## src/rtl/pll_lock_supervisor.sv

```systemverilog
// ---------------------------------------------------------------------------
// pll_lock_supervisor
//
// Sequences an external PLL: pulses its reset, waits for a stable synchronized
// LOCK indication, declares lock, and tracks lock losses and wait timeouts.
// Everything runs on a free-running clock that is independent of the PLL.
//
// Parameters
//   SYNC_STAGES    flops in the lock_in synchronizer (>= 2)
//   PLLRST_CYCLES  pll_rst pulse length in clk cycles (>= 1)
//   STABLE_CYCLES  consecutive synchronized-lock cycles needed to lock (>= 1)
//   TIMEOUT_CYCLES max WAIT cycles before the PLL is reset again
//                  (> STABLE_CYCLES)
//   LOSS_CNT_W     width of loss_count
//
// Ports
//   clk          in   free-running clock
//   rst          in   synchronous active-high reset
//   lock_in      in   PLL LOCK, asynchronous to clk
//   pll_rst      out  PLL reset, active-high (registered)
//   locked       out  high while the PLL is declared stable (registered)
//   sys_rst      out  downstream reset, always the inverse of locked
//   loss_count   out  saturating count of lock losses
//   timeout_err  out  sticky: a WAIT period has timed out at least once
//   state        out  current FSM state encoding
//
// state | meaning
// ------+---------------------------------------------------------------
//   0   | PLLRST : pll_rst held high for PLLRST_CYCLES cycles
//   1   | WAIT   : qualify lock_s for STABLE_CYCLES, bounded by timeout
//   2   | LOCKED : PLL declared stable; any lock_s drop returns to WAIT
//   3   | unused : recovers to PLLRST
// ---------------------------------------------------------------------------
module pll_lock_supervisor #(
    parameter int SYNC_STAGES    = 2,
    parameter int PLLRST_CYCLES  = 16,
    parameter int STABLE_CYCLES  = 1024,
    parameter int TIMEOUT_CYCLES = 65536,
    parameter int LOSS_CNT_W     = 8
) (
    input  logic                  clk,
    input  logic                  rst,
    input  logic                  lock_in,
    output logic                  pll_rst,
    output logic                  locked,
    output logic                  sys_rst,
    output logic [LOSS_CNT_W-1:0] loss_count,
    output logic                  timeout_err,
    output logic [1:0]            state
);

    // Sized to hold TIMEOUT_CYCLES so the wait counter can never wrap.
    localparam int CNT_W = $clog2(TIMEOUT_CYCLES + 1);
    localparam int PR_W  = (PLLRST_CYCLES > 1) ? $clog2(PLLRST_CYCLES) : 1;

    localparam logic [CNT_W-1:0] STABLE_LAST  = CNT_W'(STABLE_CYCLES - 1);
    localparam logic [CNT_W-1:0] TIMEOUT_LAST = CNT_W'(TIMEOUT_CYCLES - 1);
    localparam logic [PR_W-1:0]  PLLRST_LAST  = PR_W'(PLLRST_CYCLES - 1);

    typedef enum logic [1:0] {
        ST_PLLRST = 2'd0,
        ST_WAIT   = 2'd1,
        ST_LOCKED = 2'd2
    } state_t;

    state_t state_q;
    state_t state_nxt;

    logic [SYNC_STAGES-1:0] sync_q;
    logic                   lock_s;

    logic [PR_W-1:0]  pllrst_cnt;
    logic [CNT_W-1:0] stable_cnt;
    logic [CNT_W-1:0] wait_cnt;

    logic pllrst_done;
    logic stable_hit;
    logic timeout_hit;
    logic timeout_fire;

    logic pll_rst_nxt;
    logic locked_nxt;

    // -----------------------------------------------------------------------
    // lock_in synchronizer
    // -----------------------------------------------------------------------
    always_ff @(posedge clk) begin
        if (rst) begin
            sync_q <= '0;
        end else begin
            sync_q <= {sync_q[SYNC_STAGES-2:0], lock_in};
        end
    end

    assign lock_s = sync_q[SYNC_STAGES-1];

    // -----------------------------------------------------------------------
    // Terminal-count decodes
    // -----------------------------------------------------------------------
    // stable_hit marks the STABLE_CYCLES-th consecutive lock_s=1 cycle.
    assign pllrst_done  = (pllrst_cnt == PLLRST_LAST);
    assign stable_hit   = lock_s && (stable_cnt == STABLE_LAST);
    assign timeout_hit  = (wait_cnt == TIMEOUT_LAST);
    // Qualification wins over timeout when both land on the same cycle.
    assign timeout_fire = (state_q == ST_WAIT) && timeout_hit && !stable_hit;

    // -----------------------------------------------------------------------
    // FSM: state register (outputs registered alongside the state)
    // -----------------------------------------------------------------------
    always_ff @(posedge clk) begin
        if (rst) begin
            state_q <= ST_PLLRST;
            pll_rst <= 1'b1;
            locked  <= 1'b0;
            sys_rst <= 1'b1;
        end else begin
            state_q <= state_nxt;
            pll_rst <= pll_rst_nxt;
            locked  <= locked_nxt;
            sys_rst <= !locked_nxt;
        end
    end

    // -----------------------------------------------------------------------
    // FSM: next-state logic
    // -----------------------------------------------------------------------
    always_comb begin
        state_nxt = state_q;
        case (state_q)
            ST_PLLRST: begin
                if (pllrst_done) begin
                    state_nxt = ST_WAIT;
                end
            end
            ST_WAIT: begin
                if (stable_hit) begin
                    state_nxt = ST_LOCKED;
                end else if (timeout_hit) begin
                    state_nxt = ST_PLLRST;
                end
            end
            ST_LOCKED: begin
                if (!lock_s) begin
                    state_nxt = ST_WAIT;
                end
            end
            default: begin
                state_nxt = ST_PLLRST;
            end
        endcase
    end

    // -----------------------------------------------------------------------
    // FSM: output logic, decoded from the next state so the registered
    // outputs switch on the same edge as state.
    // -----------------------------------------------------------------------
    always_comb begin
        pll_rst_nxt = 1'b0;
        locked_nxt  = 1'b0;
        case (state_nxt)
            ST_PLLRST: pll_rst_nxt = 1'b1;
            ST_LOCKED: locked_nxt  = 1'b1;
            default: begin
                pll_rst_nxt = 1'b0;
                locked_nxt  = 1'b0;
            end
        endcase
    end

    // -----------------------------------------------------------------------
    // Counters, loss tracking and sticky timeout flag
    // -----------------------------------------------------------------------
    always_ff @(posedge clk) begin
        if (rst) begin
            pllrst_cnt  <= '0;
            stable_cnt  <= '0;
            wait_cnt    <= '0;
            loss_count  <= '0;
            timeout_err <= 1'b0;
        end else begin
            case (state_q)
                ST_PLLRST: begin
                    // Holding both WAIT counters at zero here means WAIT is
                    // always entered with clean counters.
                    stable_cnt <= '0;
                    wait_cnt   <= '0;
                    if (pllrst_done) begin
                        pllrst_cnt <= '0;
                    end else begin
                        pllrst_cnt <= pllrst_cnt + 1'b1;
                    end
                end
                ST_WAIT: begin
                    pllrst_cnt <= '0;
                    if (state_nxt != ST_WAIT) begin
                        stable_cnt <= '0;
                        wait_cnt   <= '0;
                    end else begin
                        wait_cnt <= wait_cnt + 1'b1;
                        if (lock_s) begin
                            stable_cnt <= stable_cnt + 1'b1;
                        end else begin
                            stable_cnt <= '0;
                        end
                    end
                    if (timeout_fire) begin
                        timeout_err <= 1'b1;
                    end
                end
                ST_LOCKED: begin
                    pllrst_cnt <= '0;
                    stable_cnt <= '0;
                    wait_cnt   <= '0;
                    if (!lock_s && (loss_count != '1)) begin
                        loss_count <= loss_count + 1'b1;
                    end
                end
                default: begin
                    pllrst_cnt <= '0;
                    stable_cnt <= '0;
                    wait_cnt   <= '0;
                end
            endcase
        end
    end

    assign state = state_q;

endmodule

```

## config.mk

```make
export PLATFORM = asap7
export DESIGN_NAME = pll_lock_supervisor
export DESIGN_NICKNAME = d
export VERILOG_FILES = /design/src/rtl/pll_lock_supervisor.sv
export SDC_FILE = /design/constraint.sdc
export NUM_CORES = 1
export LEC_CHECK = 0
export BUFFER_PORTS_ARGS = -buffer_cell BUFx4_ASAP7_75t_R
export CAP_MARGIN = 20
export CORE_ASPECT_RATIO = 0.9
export CORE_MARGIN = 2
export CORE_UTILIZATION = 60
export CORNER = WC
export CTS_BUF_LIST = BUFx8_ASAP7_75t_R
export CTS_CLUSTER_DIAMETER = 8
export CTS_CLUSTER_SIZE = 14
export DETAILED_ROUTE_END_ITERATION = 16
export GPL_ROUTABILITY_DRIVEN = 1
export PLACE_DENSITY = 0.9
export SLEW_MARGIN = 0
export SYNTH_ARGS = -nofsm -noshare
export SYNTH_HDL_FRONTEND = slang
export SYNTH_SLANG_ARGS = --single-unit
```

## constraint.sdc

```tcl
# times in ps, capacitances in fF
create_clock -name clk -period 650 [get_ports clk]
set_clock_uncertainty 5 [all_clocks]
set_input_delay 130 -clock clk [delete_from_list [all_inputs] [get_ports clk]]
set_output_delay 130 -clock clk [all_outputs]
set_load 5 [all_outputs]
```

=== After elaboration in Yosys (flattened, before gate mapping) ===
Cells that the tools add are included.

* Register bits: 54
* Latch bits: 0
* Memory bits (writable): 0
* ROM bits: 0
* Output and inout bits: 14
* Memories: 0

* Add/sub/neg operators: 4
* Multipliers: 0
* Divide/modulo/power cells: 0
* Magnitude comparators: 0
* Equal/unequal tests: 8
* Shift-type cells: 0
* Multiplexer cells: 7
* Bitwise gates (word level): 3
* Reduce and logical (&&, ||, !) cells: 14

{| class="wikitable"
|+ Operators with widths
! cell !! number
|-
| $add A17 B1 Y17 const B || 2
|-
| $eq A17 B10 Y1 const B || 1
|-
| $eq A17 B16 Y1 const B || 1
|-
| $add A8 B1 Y8 const B || 1
|-
| $mux W2 || 4
|-
| $ne A8 B8 Y1 const B || 1
|-
| $pmux W2 S3 || 1
|-
| $reduce_or A3 Y1 || 2
|-
| $add A4 B1 Y4 const B || 1
|-
| $eq A2 B2 Y1 const B || 2
|-
| $eq A4 B4 Y1 const B || 1
|-
| $logic_and A1 B1 Y1 || 4
|-
| $logic_not A2 Y1 || 2
|-
| $reduce_and A2 Y1 || 2
|-
| $reduce_or A4 Y1 || 1
|-
| $logic_not A1 Y1 || 3
|-
| $not A1 Y1 || 3
|-
| $eq A2 B1 Y1 const B || 1
|-
| $mux W1 || 2
|-
| $ne A2 B1 Y1 const B || 1
|}

=== Depth between registers and ports, before layout ===
Gate-level depths: netlist of the first run.

* Depth in word-level cells: 7
* Depth in mapped cells: 8

=== Worst setup path before layout of the first run ===
Ideal clock, no wire load.

* Kind: register -> register
* Start point: register wait_cnt[0]
* End point: register wait_cnt[14]
* Library setup time: 7.9 ps
* Arrival time: 507.5 ps
* Required time: 637.1 ps
* Slack: 129.6 ps
* Cell stages (with the launch flop): 9
* Path buffers: 3
* Period minus slack after synthesis: 520.4 ps
* Path through: DFFHQNx1 > OR5x1 > BUFx3 > OR4x1 > BUFx3 > OR4x1 > AND3x2 > OA211x2 > BUFx6f

* Cells in the longest elaborated chain, start to end: 6
* Elaborated cells on any way between the ends: 7

{| class="wikitable"
|+ RTL lines
! what !! line !! RTL
|-
| from (decl) || 74 || <nowiki>logic [CNT_W-1:0] wait_cnt;</nowiki>
|-
| from (signal assigned) || 199 || <nowiki>wait_cnt <= wait_cnt + 1'b1;</nowiki>
|-
| $eq A17 B16 Y1 || 103 || <nowiki>assign timeout_hit = (wait_cnt == TIMEOUT_LAST);</nowiki>
|-
| $mux W2 || 138 || <nowiki>end else if (timeout_hit) begin</nowiki>
|-
| $mux W2 || 136 || <nowiki>if (stable_hit) begin</nowiki>
|-
| $pmux W2 S3 || 129 || <nowiki>case (state_q)</nowiki>
|-
| $ne A2 B1 Y1 || 195 || <nowiki>if (state_nxt != ST_WAIT) begin</nowiki>
|-
| $reduce_or A3 Y1 (no source line) || - ||
|}

Parallel ways exist; a longest one is shown, timed or not.
A chain may end at the register's enable or synchronous reset.

=== Worst setup path in the final report of the first run ===
Ends and elaborated chain as after synthesis.

==> results of run 1 <==
==> synth_stat cells (4+ instances only) <==
library cell	n
AND2x2	13
OR5x1	6
NOR2x1	4
NAND2x1	30
OAI21x1	7
DFFHQNx1	53
INVx1	18
OR4x1	12
BUFx2	6
OR2x2	10
AND3x1	33
XOR2x2	7
OR3x1	18
==> final cells by class <==
| type | count | share of cell area, % |
|---|---|---|
| Tap cell | 50 | 4.10 |
| Multi-Input combinational cell | 156 | 42.8 |
| Timing Repair Buffer | 16 | 4.59 |
| Inverter | 18 | 2.21 |
| Clock buffer | 5 | 2.46 |
| Sequential cell | 53 | 43.4 |
| Clock inverter | 3 | 0.369 |
==> sequential cells by signal (all words and copies together), names as in the netlist <==
signal,count
stable_cnt,17
wait_cnt,17
loss_count,8
pllrst_cnt,4
sync_q,2
locked,1
pll_rst,1
state,1
sys_rst,1
timeout_err,1
==> per-layer routing <==
layer	up-vias	part of all wire (%)	global-route usage (%)
M1	825	-	-
M2	1041	38	8.86
M3	75	50	8.57
M4	13	10	3.04
M5	0	1.6	1.16
M6	0	0	0
M7	-	0	0
==> per-stage QoR <==
step	instances	utilization [%]	hold WS (ps)
after floorplan	238	-	66.2
final	301	68.7	68.9
after CTS	301	68.7	69.2
after detailed placement	293	66.8	69.0
after global placement	293	66.8	66.1
after global routing	301	68.7	71.1
==> critical path, cell delays in order, from the launching register on <==
cell and delay, ps:
DFFHQNx1 104, OR5x1 102, OR4x1 104, OR4x1 93, AND3x2 63, OA211x2 68
==> worst max path at each step <==
stage	end	slack, ps
floorplan	wait_cnt[14]	130
global placement	wait_cnt[14]	114
detailed placement	wait_cnt[14]	106
CTS	wait_cnt[14]	105
global route	wait_cnt[14]	88
finish	wait_cnt[14]	106
==> cell families after synthesis <==
family	Yosys count
buffers and inverters	29
AOI/OAI and AO/OA	15
and+or+nand+nor	131
DFF	53
xor gates and xnor gates	10
==> where the power goes <==
| group | switching (W) | total [W] | internal [W] |
|---|---|---|---|
| Combinational | 0.000000823 | 0.00000223 | 0.00000109 |
| Sequential | 0.000000467 | 0.0000772 | 0.0000766 |
| Clock | 0.0000223 | 0.0000436 | 0.0000212 |
| Total | 0.0000236 | 0.000123 | 0.0000989 |
==> run summary, run 1 <==
Outcome -> finished, final reports clean
Seq cells post-synth -> 53
Max Slew Vio Count -> 0
H-tree depth -> 2
Die area -> 129 sq um
IO Count -> 17
Final TNS setup -> 0 ps
Die H -> 11.0 um
Initial core utilization -> 62.7%
Share of cells above drive strength 1 -> 23.5%
Slew HR -> 65.5%
Fin worst setup slack -> 106 ps
Leakage -> 468 nW
Most frequent cells in the layout -> DFFHQNx1, AND3x1, NAND2x1
Critical Path Sink Type -> flop
Synth cell types -> 25
Area contributors post-synth -> DFFHQNx1, AND3x1, NAND2x1
WP data arrival -> 605 ps
Max Freq -> 1.84 GHz
Post-CTS Setup Inserts -> 0
Total number of yosys warnings -> 1
RR Endpoint -> wait_cnt[14]
WHS Endpoint -> sync_q[1]
Largest net degree at the start of global routing -> 17
Synth async-reset ratio -> 0%
Mapped Cells -> 238
Pre-CTS worst setup slack -> 106 ps
Adder-Cell Fraction of Synth Area -> 0%
Hold Crit Class -> flop to flop
Hold Crit Depth -> 1
Num CTS Buffers -> 5
Reg2Reg Depth -> 5
Length of the first detailed-routing pass in iterations -> 4
DRT iter0 DRCs -> 73
Final setup vio count -> 0
Crit path launch type -> flop
Share of the yosys chip area belonging to registers -> 47.6%
Top-area cell type share of the netlist area -> 47.6%
Vias per cell -> 6.49
Core ar. -> 51.8 sq um
Peak supply drop -> 1.07 mV
Post-Syn Nets -> 241
DRT antenna net count -> 0
Post-synth top flop -> DFFHQNx1
Row Count -> 25
Final #Nets -> 253
Post-route cell area -> 35.6 sq um
Max-Cap Viols -> 0
Total power -> 0.000123 W
GP Congestion -> 0.543
Post-route minimum period -> 544 ps
Port bufs -> 16
Crit Reg-Reg Startpoint -> wait_cnt[0]
CP Max Fanout -> 16
Main combinational cell family by area after synthesis -> simple AND/OR/NAND/NOR gates
CTS Buffer Depth -> 2
Slew @ Worst Pin -> 110 ps
Clk root buf -> BUFx8
Area growth syn-to-layout -> 9.66%
Total track usage -> 4.42%
CTS tree -> built
Area after DPL -> 34.6 sq um
Register area -> 15.5 sq um
Final period util -> 83.7%
Synth area leader -> DFFHQNx1
Combined area of the multi-input logic cells -> 15.2 sq um
DIE WIDTH -> 11.8 um
Simple-Gate Fraction of Synth Area -> 37.0%
Worst-path clk slew -> 27 ps
Fin. Hold Viols -> 0
Pwr dens -> 3460 nW/um^2
Worst Hold Launch -> sync_q[0]
Reg2Reg Setup Slack -> 106 ps
Clock sink count -> 53
Ant diodes -> 0
# hold bufs at CTS -> 0
Commonest non-fill, non-tap cell in the layout -> DFFHQNx1
Number of global-route vias before repair -> 1821
Critical Path Source -> wait_cnt[0]
Compound-gate portion of the synthesized area -> 5.03%
Skew-Pair Late Insertion Delay -> 70 ps
Remaining DRCs -> 0
DR vias -> 1954
Drt total wl -> 446 um
First-pass GRT wire length -> 761 um
Post-CTS Resized -> 0
RSZ-0062 raised after global routing -> no
WL M3 -> 223 um
XOR/XNOR Fraction of Synth Area -> 4.94%
Total of fill cells in the finished design -> 262
Syn_area_per_cell -> 0.136 sq um
Post-Syn Area -> 32.4 sq um
Avg WL per Cell -> 1.48 um
Worst EP required -> 711 ps
Total grt overflow -> 0
Routed length on M2 -> 170 um
Critical path type -> flop to flop
M4 wire length -> 45 um
Hpwl dp -> 324 um
No activity file was read; power rests on OpenSTA's default activity.
==> inputs of run 2 (changes only) <==
--- a/config.mk
+++ b/config.mk
@@ -5,18 +5,19 @@
 export SDC_FILE = /design/constraint.sdc
 export NUM_CORES = 1
 export LEC_CHECK = 0
+export ABC_AREA = 1
 export BUFFER_PORTS_ARGS = -buffer_cell BUFx4_ASAP7_75t_R
 export CAP_MARGIN = 20
 export CORE_ASPECT_RATIO = 0.9
 export CORE_MARGIN = 2
-export CORE_UTILIZATION = 60
+export CORE_UTILIZATION = 56
 export CORNER = WC
 export CTS_BUF_LIST = BUFx8_ASAP7_75t_R
 export CTS_CLUSTER_DIAMETER = 8
 export CTS_CLUSTER_SIZE = 14
 export DETAILED_ROUTE_END_ITERATION = 16
 export GPL_ROUTABILITY_DRIVEN = 1
-export PLACE_DENSITY = 0.9
+export PLACE_DENSITY = 0.88
 export SLEW_MARGIN = 0
 export SYNTH_ARGS = -nofsm -noshare
 export SYNTH_HDL_FRONTEND = slang
==> constraint.sdc (replaced) <==
# times in ps, capacitances in fF
create_clock -name clk -period 480 [get_ports clk]
set_clock_uncertainty 5 [all_clocks]
set_input_delay 96 -clock clk [delete_from_list [all_inputs] [get_ports clk]]
set_output_delay 96 -clock clk [all_outputs]
set_load 5 [all_outputs]
==> run 2 against run 1 <==
  * Via count is 14% higher
  * Non-clock buffer count grew 14
  * Sequential power up 35%
  * Wire length increased by 16%
  * Total power grew 42%
  * Utilization is 3.1 points lower
  * Count of clock-buffer cells in the layout is 1 higher
  * Critical path type unchanged
  * Critical endpoint is now stable_cnt[1]
  * Largest cell class is now multi-input gates
==> run summary, run 2 <==
Post-synth top flop -> DFFHQNx1 (unchanged)
Total grt overflow -> 0 (unchanged)
Die area -> 148 sq um (was 129 sq um)
Total track usage -> 4.53% (was 4.42%)
Pwr dens -> 4120 nW/um^2 (was 3460 nW/um^2)
Area contributors post-synth -> DFFHQNx1, NOR2x1, NAND2x1 (was DFFHQNx1, AND3x1, NAND2x1)
CP Max Fanout -> 6 (was 16)
Post-Syn Nets -> 287 (was 241)
Remaining DRCs -> 0 (unchanged)
Worst EP required -> 527 ps (was 711 ps)
Worst-path clk slew -> 28 ps (was 27 ps)
Synth area leader -> DFFHQNx1 (unchanged)
Max Slew Vio Count -> 0 (unchanged)
Seq cells post-synth -> 53 (unchanged)
Leakage -> 524 nW (was 468 nW)
Register area -> 15.5 sq um (unchanged)
Commonest non-fill, non-tap cell in the layout -> DFFHQNx1 (unchanged)
Hold Crit Class -> input port to flop (was flop to flop)
Post-CTS Resized -> 0 (unchanged)
Worst Setup EP -> stable_cnt[1] (was wait_cnt[14])
Row Count -> 28 (was 25)
Post-route minimum period -> 465 ps (was 544 ps)
Synth cell types -> 27 (was 25)
Skew-Pair Late Insertion Delay -> 70 ps (about the same)
Syn_area_per_cell -> 0.132 sq um (was 0.136 sq um)
Reg2Reg Depth -> 9 (was 5)
Slew HR -> 53.2% (was 65.5%)
Clock sink count -> 53 (unchanged)
Final non-filler cell total -> 373 (was 301)
Initial core utilization -> 57.9% (was 62.7%)
Hold Crit Depth -> 2 (was 1)
Post-Syn Area -> 37.4 sq um (was 32.4 sq um)
Most frequent cell after synthesis -> DFFHQNx1 (unchanged)
Post-CTS Setup Inserts -> 0 (unchanged)
Post-route cell area -> 42.4 sq um (was 35.6 sq um)
DRT antenna net count -> 0 (unchanged)
Vias per cell -> 6.00 (was 6.49)
Port bufs -> 16 (unchanged)
Die H -> 11.7 um (was 11.0 um)
Num CTS Buffers -> 5 (unchanged)
Placed cells -> 357 (was 293)
Crit Reg-Reg Startpoint -> stable_cnt[0] (was wait_cnt[0])
Clk root buf -> BUFx8 (unchanged)
First-pass GRT wire length -> 916 um (was 761 um)
WP data arrival -> 511 ps (was 605 ps)
Max Freq -> 2.15 GHz (was 1.84 GHz)
Mapped Cells -> 284 (was 238)
Final #Nets -> 319 (was 253)
RR Endpoint -> stable_cnt[1] (was wait_cnt[14])
CTS Buffer Depth -> 2 (unchanged)
Top Registers -> stable_cnt (17), wait_cnt (17), loss_count (8) (unchanged)
Number of global-route vias before repair -> 2180 (was 1821)
Critical Path Sink Type -> flop (unchanged)
Avg WL per Cell -> 1.39 um (was 1.48 um)
Share of the yosys chip area belonging to registers -> 41.4% (was 47.6%)
Largest net degree at the start of global routing -> 17 (unchanged)
H-tree depth -> 2 (unchanged)
Core ar. -> 64.5 sq um (was 51.8 sq um)
Post-synth top cells -> DFFHQNx1, NOR2x1, INVx1, NAND2x1, AND3x1 (was DFFHQNx1, AND3x1, NAND2x1, INVx1, OR3x1)
Top-area cell type share of the netlist area -> 41.4% (was 47.6%)
Hpwl dp -> 405 um (was 324 um)
CTS tree -> built (unchanged)
Ant diodes -> 0 (unchanged)
Area after DPL -> 40.5 sq um (was 34.6 sq um)
Combined area of the multi-input logic cells -> 19.4 sq um (was 15.2 sq um)
DIE WIDTH -> 12.6 um (was 11.8 um)
Outcome -> finished, final reports clean (unchanged)
Total number of yosys warnings -> 1 (unchanged)
Crit path launch type -> flop (unchanged)
Drt total wl -> 519 um (was 446 um)
IO Count -> 17 (unchanged)
Reg2Reg Setup Slack -> 15 ps (was 106 ps)
Length of the first detailed-routing pass in iterations -> 2 (was 4)
Share of cells above drive strength 1 -> 24.9% (was 23.5%)
Slew @ Worst Pin -> 150 ps (was 110 ps)
Critical Path Source -> stable_cnt[0] (was wait_cnt[0])
Synth async-reset ratio -> 0% (unchanged)
Peak supply drop -> 1.79 mV (was 1.07 mV)
Max-Cap Viols -> 0 (unchanged)
Fin. Hold Viols -> 0 (unchanged)
DRT iter0 DRCs -> 46 (was 73)
Total of fill cells in the finished design -> 322 (was 262)
Most frequent cells in the layout -> DFFHQNx1, NOR2x1, INVx1 (was DFFHQNx1, AND3x1, NAND2x1)
Area growth syn-to-layout -> 13.4% (was 9.66%)
Critical path type -> flop to flop (unchanged)
GP Congestion -> 0.542 (was 0.543)
DR vias -> 2237 (was 1954)
Final period util -> 96.8% (was 83.7%)
# hold bufs at CTS -> 0 (unchanged)
Final setup vio count -> 0 (unchanged)
## run 2: kinds of logic after synthesis
family,count (synthesis),synth area share (%)
buffers and inverters,49,6.75
DFF,53,41.4
and+or+nand+nor,132,35.1
AOI/OAI and AO/OA,36,10.7
xor gates and xnor gates,14,6.01
## run 2: metrics by stage
step | setup slack [ps] | power (W) | util [%] | hold WS, ps | setup TNS, ps
after floorplan | 45.1 | 0.000110 | - | 66.6 | 0
after global placement | 17.3 | 0.000111 | 62.7 | 66.6 | 0
after detailed placement | 6.51 | 0.000111 | 62.7 | 67.6 | 0
after CTS | 3.58 | 0.000176 | 64.6 | 50.8 | 0
after global routing | -4.76 | 0.000179 | 65.7 | 51.5 | -8.28
final | 15.5 | 0.000175 | 65.7 | 50.6 | 0
## run 2: worst min-delay path by stage
stage                     startpoint           to  slack, ps
after detailed placement   sync_q[0]    sync_q[1]         68
final                            rst  timeout_err         51
after CTS                        rst  timeout_err         51
after global routing             rst  timeout_err         51
after global placement     sync_q[0]    sync_q[1]         67
after floorplan            sync_q[0]    sync_q[1]         67
## run 2: critical path: stages, from the launching register on
cell      delay (ps)
DFFHQNx1          99
NOR2x1            40
NAND2x2           39
NOR3x1            40
AND2x2            49
OAI21x1           22
BUFx2             52
NAND3x2           28
BUFx2             50
NOR2x1            20
## run 2: layout make-up
class / count / share of cell area, %
Sequential cell: 53 / 36.5
Clock buffer: 6 / 2.48
Timing Repair Buffer: 30 / 6.47
Inverter: 44 / 4.58
Tap cell: 56 / 3.86
Multi-Input combinational cell: 182 / 45.7
Clock inverter: 2 / 0.379
## run 2: report_power, final
part,switching [W],internal (W)
Sequential,0.000000403,0.000103
Combinational,0.00000144,0.00000126
Clock,0.0000328,0.0000348
## run 2: routing by layer
layer	wire (um)	vias to the layer above	global-route usage (%)
M7	0	-	0
M6	0	0	0
M5	14	0	1.17
M4	39	16	1.97
M3	255	64	9.25
M2	209	1201	9.57
M1	-	956	-
